===== src/rtl/reader_sequencer.sv =====
// reader_sequencer
//
// Controller for a char-stream reader. On an accepted start it enables the
// reader with the latched document selector. It throttles the reader with
// rd_pause so that no character is lost, and buffers characters in a small
// FIFO. The FIFO head is presented downstream as a valid/ready stream. When
// the reader reports it has finished and the FIFO has drained, it pulses done
// and drops rd_enable, which resets the reader.
//
// Ports:
//   clock, resetn            clock (rising edge), asynchronous active-low reset
//   start, doc_sel           begin a read (IDLE only), document selector
//   abort                    cancel the current read, highest priority
//   busy, done               not-IDLE flag, one-cycle end-of-read pulse
//   rd_enable, rd_argument   reader state_enable / argument
//   rd_pause                 reader pause (combinational)
//   rd_finished, rd_char     reader has_finished / char
//   out_char, out_valid      FIFO head and not-empty flag
//   out_ready                downstream accepts the head
//   char_count               chars popped in the current/last read (saturating)
//
// Optional feature macro: READER_DROP_NUL_EN
//   When defined, a captured char equal to zero is neither pushed nor counted.
//   Issue and pause accounting is the same with or without it.

module reader_sequencer #(
    parameter int DEPTH  = 4,
    parameter int CHAR_W = 8
) (
    input  logic              clock,
    input  logic              resetn,
    input  logic              start,
    input  logic [7:0]        doc_sel,
    input  logic              abort,
    output logic              busy,
    output logic              done,
    output logic              rd_enable,
    output logic [7:0]        rd_argument,
    output logic              rd_pause,
    input  logic              rd_finished,
    input  logic [CHAR_W-1:0] rd_char,
    output logic [CHAR_W-1:0] out_char,
    output logic              out_valid,
    input  logic              out_ready,
    output logic [15:0]       char_count
);

    localparam int          AW      = $clog2(DEPTH);
    localparam logic [AW:0] DEPTH_C = (AW+1)'(DEPTH);

    localparam logic [1:0] ST_IDLE  = 2'd0;
    localparam logic [1:0] ST_RUN   = 2'd1;
    localparam logic [1:0] ST_DRAIN = 2'd2;
    localparam logic [1:0] ST_DONE  = 2'd3;

    logic [1:0]        state_q, state_d;
    logic              inflight_q, inflight_d;
    logic [7:0]        arg_q, arg_d;
    logic [15:0]       count_q, count_d;
    logic [AW-1:0]     wr_ptr_q, wr_ptr_d;
    logic [AW-1:0]     rd_ptr_q, rd_ptr_d;
    logic [AW:0]       fifo_count_q, fifo_count_d;
    logic [CHAR_W-1:0] mem_q [DEPTH];

    logic accept_start;
    logic flush;
    logic capture;
    logic push;
    logic pop;

    assign flush        = abort && (state_q != ST_IDLE);
    assign accept_start = (state_q == ST_IDLE) && start && !abort;

    // Pause counts the char already requested but not yet captured, so a
    // full FIFO can never be overrun by the one-cycle reader latency.
    assign rd_pause = (state_q != ST_RUN) ||
                      ((fifo_count_q + {{AW{1'b0}}, inflight_q}) >= DEPTH_C);

    // The reader raises has_finished without presenting a new char, so the
    // issue slot that coincides with rd_finished carries no data.
    assign capture = inflight_q && !rd_finished && !flush;

`ifdef READER_DROP_NUL_EN
    assign push = capture && (rd_char != '0);
`else
    assign push = capture;
`endif

    assign out_valid   = (fifo_count_q != '0);
    assign pop         = out_valid && out_ready;
    assign out_char    = mem_q[rd_ptr_q];
    assign busy        = (state_q != ST_IDLE);
    assign done        = (state_q == ST_DONE);
    assign rd_enable   = (state_q == ST_RUN) || (state_q == ST_DRAIN);
    assign rd_argument = arg_q;
    assign char_count  = count_q;

    always_comb begin
        state_d = state_q;
        case (state_q)
            ST_IDLE:  if (accept_start) state_d = ST_RUN;
            ST_RUN:   if (rd_finished) state_d = ST_DRAIN;
            ST_DRAIN: if (fifo_count_q == '0) state_d = ST_DONE;
            ST_DONE:  state_d = ST_IDLE;
            default:  state_d = ST_IDLE;
        endcase
        if (flush) begin
            state_d = ST_IDLE;
        end
    end

    // A char is requested on every un-paused RUN cycle before the reader finishes.
    always_comb begin
        inflight_d = (state_q == ST_RUN) && !rd_pause && !rd_finished && !flush;
        arg_d      = accept_start ? doc_sel : arg_q;
        count_d    = count_q;
        if (accept_start) begin
            count_d = '0;
        end else if (pop && (count_q != 16'hFFFF)) begin
            count_d = count_q + 16'd1;
        end
    end

    always_comb begin
        wr_ptr_d     = wr_ptr_q;
        rd_ptr_d     = rd_ptr_q;
        fifo_count_d = fifo_count_q;
        if (flush) begin
            wr_ptr_d     = '0;
            rd_ptr_d     = '0;
            fifo_count_d = '0;
        end else begin
            if (push) wr_ptr_d = wr_ptr_q + AW'(1);
            if (pop)  rd_ptr_d = rd_ptr_q + AW'(1);
            case ({push, pop})
                2'b10:   fifo_count_d = fifo_count_q + (AW+1)'(1);
                2'b01:   fifo_count_d = fifo_count_q - (AW+1)'(1);
                default: fifo_count_d = fifo_count_q;
            endcase
        end
    end

    always_ff @(posedge clock or negedge resetn) begin
        if (!resetn) begin
            state_q      <= ST_IDLE;
            inflight_q   <= 1'b0;
            arg_q        <= '0;
            count_q      <= '0;
            wr_ptr_q     <= '0;
            rd_ptr_q     <= '0;
            fifo_count_q <= '0;
        end else begin
            state_q      <= state_d;
            inflight_q   <= inflight_d;
            arg_q        <= arg_d;
            count_q      <= count_d;
            wr_ptr_q     <= wr_ptr_d;
            rd_ptr_q     <= rd_ptr_d;
            fifo_count_q <= fifo_count_d;
        end
    end

    // Storage is reset so that out_char reads zero out of reset.
    always_ff @(posedge clock or negedge resetn) begin
        if (!resetn) begin
            for (int i = 0; i < DEPTH; i++) begin
                mem_q[i] <= '0;
            end
        end else if (push) begin
            mem_q[wr_ptr_q] <= rd_char;
        end
    end

    a_no_overflow: assert property (@(posedge clock) disable iff (!resetn)
        !(push && (fifo_count_q == DEPTH_C)));

endmodule

===== config.mk =====
export PLATFORM = ihp-sg13g2
export DESIGN_NAME = reader_sequencer
export DESIGN_NICKNAME = d
export VERILOG_FILES = /design/src/rtl/reader_sequencer.sv
export SDC_FILE = /design/constraint.sdc
export NUM_CORES = 1
export LEC_CHECK = 0
export BUFFER_PORTS_ARGS = -buffer_cell sg13g2_buf_4
export CAP_MARGIN = 20
export CORE_ASPECT_RATIO = 0.9
export CORE_UTILIZATION = 30
export CTS_CLUSTER_DIAMETER = 150
export CTS_CLUSTER_SIZE = 4
export DETAILED_ROUTE_END_ITERATION = 12
export GPL_TIMING_DRIVEN = 0
export HOLD_SLACK_MARGIN = 0.12
export PLACE_DENSITY = 0.58
export SETUP_SLACK_MARGIN = 0.1
export SLEW_MARGIN = 20
export SYNTH_ARGS = -nofsm -noshare
export SYNTH_HDL_FRONTEND = slang
export SYNTH_SLANG_ARGS = --single-unit

===== constraint.sdc =====
create_clock -name clock -period 1.4 [get_ports clock]
set_input_delay 0.14 -clock clock [delete_from_list [all_inputs] [get_ports clock]]
set_output_delay 0.14 -clock clock [all_outputs]
set_load 0.02 [all_outputs]

======== Word-level counts from Yosys, hierarchy flattened ========
Cells that the tools add are included.
cells by class
  add/subtract/negate cells ............... 6
  magnitude comparators ................... 4
  eq/ne operators ......................... 10
  mux-type cells .......................... 19
  bitwise logic cells ..................... 2
  reduce and logical (&&, ||, !) cells .... 26
operators with widths
  kind                                                                   number
  32-bit bitwise mux                                                     1
  16-bit two-way mux                                                     2
  8-bit two-way mux                                                      3
  16-bit by 1-bit adder with 16-bit output, second input constant        1
  8-bit binary-select mux with 2-bit select                              1
  8-bit demux with 2-bit select                                          1
  2-bit two-way mux                                                      8
  16-bit inequality test, second input constant                          1
  1-bit logical AND                                                      11
  3-bit greater-or-equal comparator, second input constant               3
  2-bit case mux with 4 select lines                                     1
  2-bit nonzero test                                                     4
  2-bit equality test, second input constant                             3
  3-bit inequality test, second input constant                           2
  2-bit NOT with 3-bit output                                            2
  3-bit case mux with 2 select lines                                     1
  3-bit nonzero test                                                     2
  2-bit by 1-bit adder with 2-bit output, second input constant          2
  2-bit by 1-bit equality test with 1-bit output, second input constant  2
  1-bit logical NOT                                                      4
  3-bit by 1-bit adder with 3-bit output                                 1
  3-bit by 1-bit adder with 3-bit output, second input constant          1
  3-bit logical NOT                                                      1
  3-bit by 1-bit < comparator with 1-bit output, second input constant   1
  7 further kinds                                                        8
word-level totals
  register bits ........................... 66
  input bits .............................. 22
  output and inout port bits .............. 37
  word-level logic and storage cells ...... 78

======== Logic depth before layout (Yosys ltp) ========
Gate-level depths: netlist of the first run.
  word-level depth ........................ 7
  depth in mapped cells ................... 6

======== Least setup slack after synthesis of the first run ========
No wires, ideal clock.
  kind .................................... reg-to-reg
  start ................................... reg count_q[0] (netlist: char_count[0])
  end ..................................... reg count_q[10] (netlist: char_count[10])
  data arrival time ....................... 1.161 ns
  data required time ...................... 1.274 ns
  setup slack ............................. 0.113 ns
  cell stages (with the launch flop) ...... 6
  clock period less this slack ............ 1.287 ns
  path through ............................ dfrbpq_1 > nand4_1 > nor4_2 > nand3_1 > or3_1 > a21oi_1
between the ends
  longest elaborated chain between the ends .. 3
  elaborated cells between the ends (all ways) .. 6
  those cells by class .................... 1 x add/sub; 1 x eq/ne; 2 x mux; 2 x reduce/logical
ends and longest elaborated chain
  item                                                                                line      RTL
  start: declaration                                                                  59        logic [15:0] count_q, count_d;
  start signal: assignment                                                            156       count_q <= count_d;
  16-bit by 1-bit adder with 16-bit output or 16-bit inequality test (tied branches)  120, 119
  16-bit two-way mux or 1-bit logical AND (tied branches)                             119       end else if (pop && (count_q != 16'hFFFF)) begin
  16-bit two-way mux or 2-bit nonzero test (tied branches)                            --
Parallel ways exist; a longest one is shown, timed or not. The select of a mux whose other input is x is not followed.
A chain may end at the register's enable or synchronous reset.

======== Worst setup path in the final report of the first run ========
  start ................................... reg count_q[5] (netlist: char_count[5])
  end ..................................... reg count_q[11] (netlist: char_count[11])
The elaborated chain is that of the path after synthesis.

==> impl_metrics.py, run 1 <==
metrics = {
    "run_status": {
        "run_status": "finished with violations",
        "violations": "fanout limit",
    },
    "logic_synthesis": {
        "syn_avg_cell_area_sq_um": 21.9,
        "yosysSeqAreaShare": 0.581,
        "synth_nets": 276,
        "netlist_instances": 254,
        "synth.distinct_cells": 26,
        "synth-seq-cells": 66,
        "synth_top_area_cell": "dfrbpq_1",
        "syn_area_sq_mm": 0.00556,
        "synth_top_cell_area_share": 0.581,
        "ys_warn_count": 1,
        "synthFlopType": "dfrbpq_1",
        "synth.area.top_cells": "dfrbpq_1 (58%), mux2_1 (13%), mux4_1 (5.5%)",
    },
    "hold_path": {
        "hold_path_class": "in -> reg",
    },
    "sta": {
        "hold_viol_final": 0,
        "fin_crit_ns": 1.27,
        "min_period_over_period": 0.906,
        "drv_fanout": 1,
        "setup_ws_ns": 0.131,
        "max_slew_margin": 0.905,
        "hold_slack_ns": 0.131,
        "rsz0062_at_grt": "false",
        "worst_pin_slew_ns": 0.239,
        "slew_violations": 0,
        "achievable-frequency_ghz": 0.788,
        "setup_viol_count_final": 0,
        "finalClockSkew_ns": 0.00422,
    },
    "final_layout": {
        "diodes": 0,
        "fin_util": 0.447,
        "drive_above_1_share": 0.256,
        "syn2layout_area_growth_pct": 43.3,
        "nets": 413,
    },
    "cts": {
        "cts_htree_levels": 4,
        "root_buffer": "buf_8",
        "clkSlewWorstSetupHoldPaths_ns": 0.03,
        "cts_max_path_buffers": 2,
        "cts_tree": "built",
        "cts.sinks": 66,
        "cts_buffers": 17,
        "clkLatencyLatePin_ns": 0.29,
    },
    "drt": {
        "routed-wl-metal3_mm": 5.29,
        "drt_first_pass_iters": 4,
        "drtIter0Drc": 109,
        "drc_errors": 0,
        "vias": 2374,
        "vias_per_cell": 5.89,
        "route.metal4.wl_um": 17,
        "wire_per_inst_um": 27.8,
        "wl_metal2_mm": 5.90,
        "routed_wl_mm": 11.2,
        "ant_nets": 0,
    },
    "placed_design": {
        "hpwlAfterDp_mm": 7.86,
        "io_buffer_count": 58,
        "place.gp.congestion": 0.501,
        "place_ws_ns": -0.120,
    },
    "floorplanning": {
        "initial_core_util": 0.312,
        "nWellTaps": 0,
        "rows": 33,
        "die_w_um": 179,
        "io_pins": 59,
        "core_sq_mm": 0.0178,
        "die_y_um": 164,
        "die_area_sq_mm": 0.0293,
    },
    "worst_setup_path": {
        "endpoint_kind": "flip-flop",
        "start_kind": "flip-flop",
        "crit_type": "reg -> reg",
        "cp.arrival_ns": 1.43,
        "critPathMaxFanout": 6,
        "cp_data_required_time_ns": 1.56,
    },
    "pwr": {
        "pwr-share-clk": 0.342,
        "p_per_area_mw_per_mm2": 892,
        "seq_power_share": 0.458,
        "power_leakage_nw": 686,
        "p_switching_mw": 1.44,
        "peakVddDrop_mv": 6.86,
        "p_int_mw": 5.68,
        "switching_share": 0.202,
        "comb_power_share": 0.201,
    },
    "global_routing": {
        "grt_start_max_net_pins": 17,
        "track_usage": 0.0547,
        "grt_pass1_wl_mm": 17.5,
        "antenna_found_initial": 0,
        "grt_overflow": 0,
        "grt_pass1_vias": 2626,
    },
    "flow_run": {
        "max_cap_viol_count": 0,
    },
}
[final cells by class]
class | count | area, sq um
multi-input combinational | 168 | 2240
clock inverter | 14 | 76.2
fill | 1021 | 9870
timing repair buffer | 118 | 1520
inverter | 10 | 54.4
clock buffer | 17 | 749
sequential | 66 | 3240
buffer | 10 | 83.5
[power by group through the flow]
stage	combinational, mW	clock [mW]	sequential (mW)
after floorplan	0.765	0	3.28
after global placement	1.31	0	3.27
after detailed placement	1.35	0	3.27
after CTS	1.41	2.48	3.26
after global routing	1.54	2.58	3.29
final	1.43	2.43	3.26
[repair_timing]
action	CTS	global route
gates resized for setup	15	14
pin swaps	5	3
hold endpoints to repair	44	1
hold buffers	19	1
setup endpoints to repair	47	59
setup buffers	7	15
[final timing paths]
| kind | start | end | slack, ns | depth (start not counted) |
|---|---|---|---|---|
| worst max register to register | char_count[5]$_DFFE_PN0P_ | char_count[11]$_DFFE_PN0P_ | 0.13 | 8 |
| worst min register to register | char_count[1]$_DFFE_PN0P_ | char_count[1]$_DFFE_PN0P_ | 0.31 | 2 |
| min in group asynchronous | resetn | mem_q[7]$_DFFE_PN0P_ | 0.23 | 2 |
| worst min-delay path | start | state_q[0]$_DFFE_PN0P_ | 0.13 | 5 |
| worst max-delay path | char_count[5]$_DFFE_PN0P_ | char_count[11]$_DFFE_PN0P_ | 0.13 | 8 |
| max in group asynchronous | resetn | rd_argument[2]$_DFFE_PN0P_ | 0.60 | 4 |
[critical path: stages, from the launching register on]
cell and delay [ns]:
dfrbpq_2 0.19, nand4_1 0.14, buf_2 0.12, nor4_2 0.13
buf_2 0.13, nand3_1 0.12, buf_4 0.12, or3_1 0.13
a21oi_1 0.07
[cell usage after synthesis, drive strengths merged (2+ instances only)]
cell    count
nor3       11
xor2        5
mux2       41
nand3b      3
nand4       5
buf        10
and4        2
or3         2
nand3       9
dfrbpq     66
nor2b       5
nand2b      2
and2        7
nor2       19
a21oi      15
nand2      11
xnor2       6
inv        10
o21ai       8
nor4        4
mux4        8
or2         2
[registers in the layout, indices dropped and copies added, names as in the netlist]
name and count:
state_q 2, inflight_q 1, rd_ptr_q 2, char_count 16
wr_ptr_q 2, mem_q 32, rd_argument 8, fifo_count_q 3
[layer usage]
layer	up-vias	track usage	part of all wire
Metal4	0	0	0.0015
Metal1	1253	-	-
Metal5	-	0	0
Metal3	8	0.0925	0.47
Metal2	1113	0.130	0.53
[cell usage in the layout, fill, tap and decap left out, types with 2 or more instances in the layout]
cell and instances:
nand3b_1 3, buf_8 4, dfrbpq_1 60, buf_1 35, nand2b_1 2, nor4_2 2, mux2_1 41, buf_16 16
dlygate4sd3_1 20, nor3_1 8, and4_1 2, o21ai_1 8, nand4_1 5, nand2_1 10, nor2b_1 4, nor3_2 3
inv_1 24, xor2_1 5, and2_1 7, nor4_1 2, dfrbpq_2 6, buf_4 59, xnor2_1 6, or3_1 2
a21oi_1 15, nor2_1 19, buf_2 11, nand3_1 9, or2_1 2, mux4_1 8
[cells by family (layout without fill, tap and decap cells)]
family / count (synthesis) / after routing / share of synthesized area
buf+inv: 20 / 169 / 0.0228
compound gates: 24 / 24 / 0.0401
flops: 66 / 66 / 0.581
mux: 49 / 49 / 0.188
simple gates: 84 / 84 / 0.139
xor+xnor: 11 / 11 / 0.0287
[per-stage QoR]
step	total power [mW]	cell area (sq um)	std cells	setup TNS, ns
floorplan	4.04	5560	254	0
global placement	4.58	6410	312	-0.206
detailed placement	4.62	6540	330	-1.17
CTS	7.15	7800	387	0
global route	7.41	7980	403	0
finish	7.11	7980	403	0
Note: power is estimated with default switching activity, not from simulation.
==> inputs of run 2 (changes only) <==
- BUFFER_PORTS_ARGS: -buffer_cell sg13g2_buf_4 -> -buffer_cell sg13g2_buf_2
==> impl_metrics.py, run 2 (synthesis results as in run 1) <==
metrics = {
    "run_status": {
        "run_status": "finished with violations",
        "violations": "fanout limit",
    },
    "global_routing": {
        "grt_start_max_net_pins": 17,
        "grt_pass1_vias": 2568,
        "track_usage": 0.0543,
        "grt_overflow": 0,
        "antenna_found_initial": 0,
        "grt_pass1_wl_mm": 17.4,
    },
    "final_layout": {
        "drive_above_1_share": 0.253,
        "fin_util": 0.431,
        "fillCellCount": 1052,
        "diodes": 0,
        "layout_commonest_cell": "buf_2",
        "top_register": "mem_q",
        "fin_area_sq_mm": 0.00768,
        "final_cell_mix": "buf_2 (67), dfrbpq_1 (63), mux2_1 (41), buf_1 (30), inv_1 (24)",
        "largest_register_ff_count": 32,
        "nets": 410,
        "syn2layout_area_growth_pct": 38.1,
    },
    "floorplanning": {
        "io_pins": 59,
        "die_y_um": 164,
        "initial_core_util": 0.312,
        "core_sq_mm": 0.0178,
        "die_area_sq_mm": 0.0293,
        "die_w_um": 179,
        "nWellTaps": 0,
        "rows": 33,
    },
    "sta": {
        "min_period_over_period": 0.965,
        "setup_viol_count_final": 0,
        "fin_crit_ns": 1.35,
        "hold_slack_ns": 0.136,
        "hold_viol_final": 0,
        "slew_violations": 0,
        "achievable-frequency_ghz": 0.740,
        "rsz0062_at_grt": "true",
        "drv_fanout": 1,
        "worst_pin_slew_ns": 0.345,
        "max_slew_margin": 0.862,
        "finalClockSkew_ns": 0.00553,
    },
    "cts": {
        "cts_buffers": 17,
        "cts_max_path_buffers": 2,
        "root_buffer": "buf_8",
        "cts_tree": "built",
        "clkSlewWorstSetupHoldPaths_ns": 0.03,
        "cts.sinks": 66,
        "cts_htree_levels": 4,
        "clkLatencyLatePin_ns": 0.29,
    },
    "drt": {
        "wire_per_inst_um": 28.4,
        "wl_metal2_mm": 6.06,
        "routed_wl_mm": 11.4,
        "drc_errors": 0,
        "route.metal4.wl_um": 66,
        "vias_per_cell": 5.89,
        "drtIter0Drc": 155,
        "vias": 2355,
        "drt_first_pass_iters": 4,
        "ant_nets": 0,
        "routed-wl-metal3_mm": 5.24,
    },
    "pwr": {
        "power_leakage_nw": 695,
        "p_per_area_mw_per_mm2": 911,
        "peakVddDrop_mv": 4.59,
    },
    "hold_path": {
        "hold_path_class": "in -> reg",
    },
    "worst_setup_path": {
        "crit_type": "in -> reg",
        "start_kind": "input pin",
        "endpoint_kind": "flip-flop",
        "cp_data_required_time_ns": 1.55,
        "cp.arrival_ns": 1.50,
        "critPathMaxFanout": 5,
    },
    "placed_design": {
        "io_buffer_count": 58,
        "place.gp.congestion": 0.502,
        "hpwlAfterDp_mm": 7.88,
        "place_area_sq_mm": 0.00622,
    },
    "flow_run": {
        "max_cap_viol_count": 0,
    },
}
==> run 2: final cells by class <==
class,count,area [sq um],area share
flip-flops and latches,66,3240,0.422
multi-input cells,168,2250,0.293
repair buffers,115,1220,0.159
clock buffers,17,749,0.0975
plain buffers,10,90.7,0.0118
clock inverters,14,76.2,0.00992
inverters,10,54.4,0.00709
==> run 2: power by group <==
| group | total [mW] | switching, mW | internal [mW] |
|---|---|---|---|
| Clock | 2.45 | 0.716 | 1.74 |
| Sequential | 3.25 | 0.159 | 3.10 |
| Combinational | 1.29 | 0.580 | 0.713 |
==> run 2: stage by stage <==
step / instances / setup WS, ns / power [mW] / setup TNS, ns
finish: 400 / 0.0494 / 7.00 / 0
global route: 400 / 0.00876 / 7.26 / 0
CTS: 395 / 0.0954 / 7.04 / 0
detailed placement: 330 / -0.147 / 4.49 / -1.77
global placement: 312 / -0.133 / 4.45 / -0.341
floorplan: 254 / 0.113 / 4.04 / 0
==> run 2: final timing paths <==
| kind | endpoint | from | slack [ns] | cells after the start |
|---|---|---|---|---|
| setup / recovery | fifo_count_q[2]$_DFFE_PN0P_ | abort | 0.05 | 13 |
| hold reg to reg | char_count[3]$_DFFE_PN0P_ | char_count[3]$_DFFE_PN0P_ | 0.31 | 2 |
| min in group asynchronous | mem_q[25]$_DFFE_PN0P_ | resetn | 0.37 | 3 |
| hold / removal | state_q[0]$_DFFE_PN0P_ | start | 0.14 | 5 |
| setup reg to reg | fifo_count_q[2]$_DFFE_PN0P_ | state_q[0]$_DFFE_PN0P_ | 0.09 | 11 |
| max in group asynchronous | char_count[2]$_DFFE_PN0P_ | resetn | 0.61 | 4 |
==> run 2: per-layer routing <==
metal   vias up  GRT usage  share of wire
Metal1     1251          -              -
Metal2     1086      0.130           0.53
Metal3       18     0.0911           0.46
Metal4        0          0         0.0058
Metal5        -          0              0
==> run 2: timing repair <==
item	4_1_cts	5_1_grt
hold endpoints to repair	45	0
hold buffers	21	0
resized for setup	13	16
setup endpoints to repair	45	53
setup buffers	13	5
pin swaps	4	5
==> run 2: worst max-delay path: stages <==
cell           delay, ns
dlygate4sd3_1       0.38
buf_8               0.09
o21ai_1             0.07
buf_1               0.10
buf_1               0.06
buf_1               0.08
buf_1               0.09
buf_1               0.08
buf_1               0.08
nand2_2             0.06
nand3b_1            0.05
a21oi_1             0.08
nor4_2              0.14
